### src/rtl/counter_sequencer_pkg.sv
// Shared encodings for the counter sequencer: downstream counter modes and
// the sequencer FSM states.
package counter_sequencer_pkg;

    typedef enum logic [1:0] {
        MODE_UP1  = 2'b00,
        MODE_DN1  = 2'b01,
        MODE_DN3  = 2'b10,
        MODE_LOAD = 2'b11
    } mode_e;

    typedef enum logic [1:0] {
        ST_IDLE = 2'b00,
        ST_LOAD = 2'b01,
        ST_RUN  = 2'b10,
        ST_DONE = 2'b11
    } state_e;

endpackage

### src/rtl/counter_sequencer.sv
// Command sequencer for a 4-bit up/down/load counter: accepts one command at a
// time, drives mode/D/enable, and reports rco count and final Q of each command.
module counter_sequencer
    import counter_sequencer_pkg::*;
#(
    parameter int CYCW     = 8,
    parameter int LOAD_TMO = 4
) (
    input  logic            clk,
    input  logic            reset,
    input  logic            cmd_valid,
    output logic            cmd_ready,
    input  logic [1:0]      cmd_mode,
    input  logic [3:0]      cmd_data,
    input  logic [CYCW-1:0] cmd_cycles,
    input  logic            abort,
    input  logic            rco,
    input  logic            load,
    input  logic [3:0]      Q,
    output logic [1:0]      mode,
    output logic [3:0]      D,
    output logic            enable,
    output logic            busy,
    output logic            done,
    output logic            aborted,
    output logic            load_err,
    output logic [CYCW-1:0] rco_count,
    output logic [3:0]      last_q
);

    localparam int TMOW = (LOAD_TMO > 1) ? $clog2(LOAD_TMO) : 1;
    localparam logic [TMOW-1:0] TMO_LAST = TMOW'(LOAD_TMO - 1);

    state_e          state;
    logic [CYCW-1:0] cyc_cnt;
    logic [TMOW-1:0] tmo_cnt;

    always_ff @(posedge clk or negedge reset) begin
        if (!reset) begin
            state     <= ST_IDLE;
            mode      <= MODE_UP1;
            D         <= 4'd0;
            enable    <= 1'b0;
            busy      <= 1'b0;
            cmd_ready <= 1'b1;
            done      <= 1'b0;
            aborted   <= 1'b0;
            load_err  <= 1'b0;
            rco_count <= '0;
            last_q    <= 4'd0;
            cyc_cnt   <= '0;
            tmo_cnt   <= '0;
        end else begin
            done <= 1'b0;
            case (state)
                ST_IDLE: begin
                    if (cmd_valid && cmd_ready) begin
                        mode      <= cmd_mode;
                        D         <= cmd_data;
                        rco_count <= '0;
                        aborted   <= 1'b0;
                        load_err  <= 1'b0;
                        busy      <= 1'b1;
                        cmd_ready <= 1'b0;
                        cyc_cnt   <= cmd_cycles;
                        tmo_cnt   <= '0;
                        if (cmd_mode == MODE_LOAD) begin
                            state  <= ST_LOAD;
                            enable <= 1'b1;
                        end else if (cmd_cycles == '0) begin
                            state  <= ST_DONE;
                        end else begin
                            state  <= ST_RUN;
                            enable <= 1'b1;
                        end
                    end
                end

                // The load strobe is a single-cycle pulse; afterwards we only
                // wait for the counter's acknowledge or the timeout.
                ST_LOAD: begin
                    enable <= 1'b0;
                    if (abort) begin
                        aborted <= 1'b1;
                        state   <= ST_DONE;
                    end else if (load) begin
                        state <= ST_DONE;
                    end else if (tmo_cnt == TMO_LAST) begin
                        load_err <= 1'b1;
                        state    <= ST_DONE;
                    end else begin
                        tmo_cnt <= tmo_cnt + TMOW'(1);
                    end
                end

                ST_RUN: begin
                    if (rco && (rco_count != '1)) begin
                        rco_count <= rco_count + CYCW'(1);
                    end
                    // Final cycle wins over abort so a late abort is a normal finish.
                    if (cyc_cnt == CYCW'(1)) begin
                        enable <= 1'b0;
                        state  <= ST_DONE;
                    end else if (abort) begin
                        enable  <= 1'b0;
                        aborted <= 1'b1;
                        state   <= ST_DONE;
                    end else begin
                        cyc_cnt <= cyc_cnt - CYCW'(1);
                    end
                end

                ST_DONE: begin
                    done      <= 1'b1;
                    last_q    <= Q;
                    busy      <= 1'b0;
                    cmd_ready <= 1'b1;
                    enable    <= 1'b0;
                    state     <= ST_IDLE;
                end

                default: begin
                    state <= ST_IDLE;
                end
            endcase
        end
    end

endmodule

### config.mk
export PLATFORM = ihp-sg13g2
export DESIGN_NAME = counter_sequencer
export DESIGN_NICKNAME = d
export VERILOG_FILES = /design/src/rtl/counter_sequencer_pkg.sv /design/src/rtl/counter_sequencer.sv
export SDC_FILE = /design/constraint.sdc
export NUM_CORES = 1
export LEC_CHECK = 0
export BUFFER_PORTS_ARGS = -buffer_cell sg13g2_buf_2
export CAP_MARGIN = 25
export CORE_ASPECT_RATIO = 0.8
export CORE_MARGIN = 20
export CORE_UTILIZATION = 40
export CTS_BUF_LIST = sg13g2_buf_8
export DETAILED_ROUTE_END_ITERATION = 16
export SYNTH_ARGS = -nofsm -noshare
export SYNTH_HDL_FRONTEND = slang
export SYNTH_SLANG_ARGS = --single-unit
### constraint.sdc
create_clock -name clk -period 3.4 [get_ports clk]
set_input_delay 0.51 -clock clk [delete_from_list [all_inputs] [get_ports clk]]
set_output_delay 0.51 -clock clk [all_outputs]
set_load 0.02 [all_outputs]
### Word-level counts from Yosys, hierarchy flattened

Index checks and enable logic that the tools add are counted.

| operators by class | value |
|---|---|
| shift operators | 0 |
| mux-type cells | 39 |
| add/sub/neg operators | 3 |
| reductions and logical operators | 18 |
| eq/ne operators | 18 |
| div/mod/pow operators | 0 |
| bitwise operators | 0 |
| multipliers | 0 |
| magnitude comparators | 0 |

Operators by type and width:

| kind | number |
|---|---|
| $mux 8 | 5 |
| $pmux 8 s2 | 2 |
| $mux 2 | 11 |
| $ne 2x2->1 const B | 8 |
| $mux 1 | 14 |
| $reduce_and 3->1 | 4 |
| $reduce_and 5->1 | 2 |
| $add 8x1->8 const B | 1 |
| $eq 2x2->1 const B | 4 |
| $eq 8x1->1 const B | 1 |
| $logic_not 8->1 | 1 |
| $ne 8x8->1 const B | 1 |
| $pmux 2 s4 | 1 |
| $sub 8x1->8 const B | 1 |
| $ne 3x3->1 const B | 2 |
| $pmux 1 s2 | 3 |
| $pmux 1 s3 | 2 |
| $reduce_bool 2->1 | 3 |
| $ne 4x4->1 const B | 1 |
| $pmux 2 s2 | 1 |
| $reduce_and 2->1 | 2 |
| $reduce_and 4->1 | 1 |
| $reduce_bool 3->1 | 1 |
| $add 2x1->2 const B | 1 |
| 4 further kinds | 5 |

| storage, ports and cells | value |
|---|---|
| output and inout bits | 24 |
| input port bits | 24 |
| bits in latches | 0 |
| memories | 0 |
| word-level logic and storage cells | 91 |
| register bits | 36 |
| bits in writable memories | 0 |
| ROM bits | 0 |

### Depth between registers and ports, before layout

Gate-level depths: netlist (run 1).

| logic depth | value |
|---|---|
| word-level depth | 5 |
| depth in mapped cells | 7 |

### Least setup slack after synthesis (run 1)

No wires, ideal clock.

| path | value |
|---|---|
| path kind | input-to-reg |
| start | in cmd_valid |
| end | reg rco_count[3] |
| stages | 6 |
| path slack | 2116 ps |
| data arrival time | 1164 ps |
| required time | 3280 ps |
| library setup time | 120 ps |
| path through | nor2b_1 > and2_1 > buf_2 > nor2_2 > or4_1 > nand3_1 |

| between the ends | value |
|---|---|
| word-level cells in the longest chain between the ends | 3 |

Ends and longest elaborated chain:

| element | RTL line | RTL |
|---|---|---|
| start, declared | counter_sequencer.sv:11 | `input logic cmd_valid,` |
| $logic_and 1x1->1 | counter_sequencer.sv:57 | `if (cmd_valid && cmd_ready) begin` |
| $ne 2x2->1 (no line) | - |  |
| $reduce_and 3->1 (no line) | - |  |
| end signal, assigned | counter_sequencer.sv:98 | `rco_count <= rco_count + CYCW'(1);` |
| end, declared | counter_sequencer.sv:27 | `output logic [CYCW-1:0] rco_count,` |

Every way passes these cells.
A chain may end at the register's enable or synchronous reset.

### Worst setup path after layout (run 1)

| path | value |
|---|---|
| start | reg state[1] |
| end | reg cyc_cnt[1] |

| between the ends | value |
|---|---|
| word-level cells in the longest chain between the ends | 3 |
| elaborated cells between the ends (all ways) | 8 |
| classes of those cells | eq/ne: 4; mux: 1; reduce/logical: 3 |

Ends and longest elaborated chain:

| element | RTL line | RTL |
|---|---|---|
| start, declared | counter_sequencer.sv:34 | `state_e state;` |
| start signal, assigned | counter_sequencer.sv:40 | `state <= ST_IDLE;` |
| start signal, assigned | counter_sequencer.sv:68 | `state <= ST_LOAD;` |
| start signal, assigned | counter_sequencer.sv:71 | `state <= ST_DONE;` |
| $eq 2x2->1 / $logic_not 2->1 (equally long branches) | counter_sequencer.sv:55 | `case (state)` |
| $ne 2x2->1 (no line) / $reduce_bool 2->1 (equally long branches) | - |  |
| $reduce_and 4->1 (no line) | - |  |
| end signal, assigned | counter_sequencer.sv:65 | `cyc_cnt <= cmd_cycles;` |
| end signal, assigned | counter_sequencer.sv:109 | `cyc_cnt <= cyc_cnt - CYCW'(1);` |
| end, declared | counter_sequencer.sv:35 | `logic [CYCW-1:0] cyc_cnt;` |

Parallel ways exist; a longest one is shown, timed or not.

==> metrics, run 1 <==
via count 1,543; Hold Crit Class register to register; post-synth cell types 25; CP max stage cell dfrbpq_1; worst endpoint required time 3440 ps; IO Port Bufs 47; initial antenna violation count 0; Max FO, Critical Path 8; TritonCTS Sinks 36; Die X 141 um; post-cts sizing count 0; status complete, no violations; CTS clk-pin slew, worst paths 30 ps; CP arrival 1420 ps; hold buffers post-CTS 0; Placed Cells ~230; Routed Antenna Nets 0; #FFs+latches synth 36; Synth top area share 54.2%; Finished Layout Cells about 250; ratio of cells with drive above 1 in the final layout about 23%; Area growth, synth to finish 19.7%; syn_area_per_cell around 18 um2; Post-Route Setup TNS 0 ps; WS Path Type register to register; layout net count ~270; min cycle time layout approximately 1400 ps; largest net degree at the start of global routing 9; TritonRoute pass-1 iters 4; slowest stage delay, CP about 260 ps; Final Hold Viols 0; hold_ws between 200 and 300 ps; ANT cells 0; CTS root buffer buf_8; Well Taps 0; Starting DRT DRC Count slightly below 80; FP Rows 20; leak pwr between 200 and 300 nW; io pins 48; Clock Latency Late Sink 170 ps; cts bufs inserted 9; CTS Buffer Depth 2; actual slew at the worst max-slew pin approximately 270 ps; Final period util 40.6%; fin. max-slew vios 0; crit-path most repeated cell a21oi_1; top post-synthesis cells by area dfrbpq_1 (54%), o21ai_1 (7.0%), mux2_1 (6.7%); Tot GR Track Use under 10%; unrepaired setup endpoints after global routing false; Starting Density between 40% and 50%; routed length per instance roughly 25 um; Worst Setup End Kind register; vias in the first global route roughly 1,600; clock tree from TritonCTS done; final setup fails 0; setup bufs post-CTS 0; H-tree levels 3; core area ~7600 um2; DIE AREA about 17,000 um2; Residual DRC 0; Placement Setup Slack 1860 ps; skew final between 3 and 4 ps; synth warn 1; VDD IR max between 0.004 and 0.005 V; Vias/cell around 6.3; Slew HR between 80% and 90%; Yosys top cell by area dfrbpq_1; setup ws final around 2000 ps; detailed placement HPWL 4.84 mm; MaxCap Viol Count 0; Gate Count Post-Synth roughly 180; Netlist Area Pre-Place about 3300 um2; CP cell instances nand2b_1, nor2_1, a21o_1, buf_1, a21oi_1, a21oi_1; Max Clk Rate between 700 and 800 MHz; chip height 121 um; Final GP Congestion about 0.52; global-route wire length before repair between 9 and 10 mm; Net Count, Synth between 200 and 250; max-fanout violation count 0; Total Routed Length between 6 and 7 mm; pwr dens 440 nW/um2; sequential area share after synthesis a little over half; Setup crit start kind register; reg2reg setup slack just over 2000 ps; total gr overflow 0
==> power breakdown <==
part	switching (W)	internal (W)	total, W
sequential	0.000106	0.000821	0.000928
clock	0.000112	0.000197	0.000309
combinational	0.000265	0.000209	0.000474
total	0.000483	0.00123	0.00171
==> metrics by stage <==
step	instance area, um2	utilization [%]	power [W]
6_report	3890	51.3	0.00171
2_1_floorplan	3250	-	0.00125
5_1_grt	3890	51.3	0.00180
3_5_place_dp	3660	48.2	0.00141
3_3_place_gp	3660	48.2	0.00141
4_1_cts	3890	51.3	0.00172
==> sequential cells by signal (all words and copies together) (netlist names), 2 cells and up <==
signal	cells
cyc_cnt	8
D	4
mode	2
tmo_cnt	2
state	2
last_q	4
rco_count	8
==> cell usage in the layout (no fill, tap or decap), drive strengths merged <==
cell type and n:
a21oi 20, or4 4, nand3b 4, inv 11, nand4 4, o21ai 25
nor4 3, buf 66, mux2 12, nor2b 2, and2 5, a21o 4
dfrbpq 36, a22oi 3, nand2 14, nor2 12, nand2b 5, nor3 4
and4 2, a221oi 1, nand3 9
==> per-layer routing <==
metal | vias to the layer above | wire length (um) | part of all wire, % | GRT usage, %
Metal1 | 813 | - | - | -
Metal2 | 712 | 2670 | 43 | 10.5
Metal3 | 18 | 3370 | 55 | 10.2
Metal4 | 0 | 91 | 1.5 | 0
Metal5 | - | 0 | 0 | 0
==> cells in the mapped netlist <==
master	number
a22oi_1	3
nor2_1	11
buf_16	1
or4_1	4
a21oi_1	20
nor3_1	4
o21ai_1	25
nand2_1	14
a21o_1	4
buf_2	2
nand3_1	9
nor4_1	3
dfrbpq_1	36
and2_1	5
buf_4	1
nor2b_1	2
nand2b_1	5
buf_1	2
inv_1	7
a221oi_1	1
and4_1	2
mux2_1	12
nor2_2	1
nand4_1	4
nand3b_1	4
==> worst max-delay path: cells and delay by family, from the launching register on <==
kind / cells / cell delay (ps)
and+or+nand+nor: 2 / 420
AOI/OAI and AO/OA: 3 / 390
DFF: 1 / 260
buffers and inverters: 1 / 190
==> final cells by class <==
class | instances | area (um2)
Clock inverter | 4 | 21.8
Timing Repair Buffer | 57 | 499
Multi-Input combinational cell | 133 | 1360
Sequential cell | 36 | 1760
Fill cell | 444 | 3690
Inverter | 7 | 38.1
Clock buffer | 9 | 212
==> cells by family after synthesis <==
group                  count (synthesis)  share of synthesized area, %
multiplexers                          12                          6.70
buffers and inverters                 13                          4.02
flip-flops                            36                          54.2
AND/OR/NAND/NOR                       68                          19.5
AO/OA/AOI/OAI                         53                          15.6
==> final timing paths <==
path,depth (start not counted),end,startpoint
worst max-delay path,6,cyc_cnt[1],state[1]
worst min-delay path,2,load_err,load_err
worst max register to register,6,cyc_cnt[1],state[1]
worst min register to register,2,load_err,load_err
max in group asynchronous,3,cyc_cnt[3],reset
min in group asynchronous,1,state[0],reset
No activity file was read; power rests on OpenSTA's default activity.
==> run 2: changes to the inputs <==
- clock period: 3.4 -> 1.4 ns (I/O delays scaled with it)
==> metrics, run 2 (synthesis gave the netlist of run 1 again) <==
P_sw 0.00119 W (+150%); Metal3 Track Usage GR 9.59% (-0.63 points); CTS clk-pin slew, worst paths 30 ps (about the same); Max Clk Rate 806 MHz (+11%); max-fanout violation count 0 (unchanged); Int Power 0.00301 W (+140%); CP cell instances or4_1, or4_1, a21o_1, buf_2, a21oi_1, a21oi_1; status complete, no violations; Hold Crit Class primary input to register; clock tree from TritonCTS done; core area 7580 um2 (unchanged); commonest non-fill, non-tap cell in the layout buf_2; DIE AREA 17,000 um2 (unchanged); CTS root buffer buf_8; Area growth, synth to finish 21.1%; total gr overflow 0 (unchanged); layout net count 274 (+2.2%); worst endpoint required time 1450 ps (-1990 ps); Well Taps 0 (unchanged); leak pwr 249 nW (-1.2%); Max FO, Critical Path 8 (unchanged); WS Path Type register to register; VDD IR max 0.00940 V (+120%); fin. max-slew vios 0 (unchanged); Starting Density 42.9% (unchanged); cts bufs inserted 9 (unchanged); chip height 121 um (unchanged); Vias/cell 6.10 (-2.8%); largest net degree at the start of global routing 9 (unchanged); GRT Max-Usage Layer Metal2; CP arrival 1290 ps (-130 ps); ratio of cells with drive above 1 in the final layout 23.4% (+0.24 points); Final Hold Viols 0 (unchanged); FP Rows 20 (unchanged); Slew HR 89.8% (+0.52 points); Clock Latency Late Sink 170 ps (about the same); Routed Antenna Nets 0 (unchanged); Final period util 88.6% (+48 points); Final GP Congestion 0.527 (+0.38%); Total Routed Length 6.27 mm (+2.3%); sequential power share 53.0% (-1.2 points); detailed placement HPWL 4.95 mm (+2.3%); Post-Route Setup TNS 0 ps (unchanged); post-cts sizing count 0 (unchanged); vias in the first global route 1,592 (-2.3%); Tot GR Track Use 5.34% (+0.15 points); Residual DRC 0 (unchanged); setup bufs post-CTS 0 (unchanged); ANT cells 0 (unchanged); io pins 48 (unchanged); hold_ws 228 ps (-62.5 ps); initial antenna violation count 0 (unchanged); CP max stage cell or4_1; via count 1,537 (-0.39%); pwr dens 1060 nW/um2 (+140%); H-tree levels 3 (unchanged); grt Metal4 use 0% (unchanged); slowest stage delay, CP 230 ps (-30 ps); actual slew at the worst max-slew pin 256 ps (-13.0 ps); Setup crit start kind register; MaxCap Viol Count 0 (unchanged); hold buffers post-CTS 0 (unchanged); most frequent cells in the layout buf_2 (49), dfrbpq_1 (36), o21ai_1 (25); global-route wire length before repair 9.87 mm (+2.9%); skew final 4.07 ps (+0.454 ps); Worst Setup End Kind register; global routing usage on Metal2 12.1% (+1.6 points); Net Sw Frac 28.3% (+0.074 points); Gate power share 28.9% (+1.2 points); min cycle time layout 1240 ps (-142 ps); clock share of power 18.2% (about the same); IO Port Bufs 47 (unchanged); TritonRoute pass-1 iters 4 (unchanged); CTS Buffer Depth 2 (unchanged); Top Registers cyc_cnt: 8 flops, rco_count: 8 flops; final setup fails 0 (unchanged); Die X 141 um (unchanged); TritonCTS Sinks 36 (unchanged); routed length per instance 24.9 um (-0.13%); unrepaired setup endpoints after global routing false; Starting DRT DRC Count 105 (+33%)
-- run 2: cell count changes in the layout (fill, tap and decap cells not counted), sizes merged --
cell  delta
buf      +6
-- run 2: routing by layer --
layer / wire, um / share of wire (%)
Metal3: 3120 / 50
Metal4: 71 / 1.1
Metal2: 3060 / 49
Metal5: 20 / 0.32
-- run 2: power groups by stage --
stage | clock [W] | sequential (W) | combinational (W)
after floorplan | 0 | 0.00234 | 0.000704
after global routing | 0.000811 | 0.00227 | 0.00134
after CTS | 0.000773 | 0.00222 | 0.00122
after global placement | 0 | 0.00223 | 0.00121
final | 0.000761 | 0.00222 | 0.00121
after detailed placement | 0 | 0.00223 | 0.00122
-- run 2: area by class of cell --
cell class	instances	area, um2
fill	432	3650
sequential	36	1760
multi-input combinational	133	1360
timing repair buffer	63	546
clock buffer	9	212
inverter	7	38.1
clock inverter	4	21.8
-- run 2: per-stage QoR --
stage          utilization (%)  worst slack [ps]  power [W]  cells  instance area (um2)
5_1_grt                   51.9              60.6    0.00441    252                 3940
3_3_place_gp              48.9               212    0.00344    239                 3710
6_report                  51.9               160    0.00419    252                 3940
3_5_place_dp              48.9               183    0.00345    239                 3710
2_1_floorplan                -               300    0.00304    182                 3250
4_1_cts                   51.9               173    0.00422    252                 3940
-- run 2: final timing paths --
check / from / end / slack, ps / cells after the start
max: cyc_cnt[5] / cyc_cnt[7] / 160 / 6
min in group asynchronous: reset / D[3] / 240 / 1
max reg2reg: cyc_cnt[5] / cyc_cnt[7] / 160 / 6
min reg2reg: load_err / load_err / 290 / 2
max in group asynchronous: reset / rco_count[5] / 710 / 3
min: cmd_data[0] / D[0] / 230 / 2
-- run 2: worst max-delay path, delay by kind of cell (launching register included) --
| family | cells | cell delay [ps] |
|---|---|---|
| AO/OA/AOI/OAI | 3 | 330 |
| buffers and inverters | 1 | 150 |
| flip-flops | 1 | 210 |
| AND/OR/NAND/NOR | 2 | 430 |
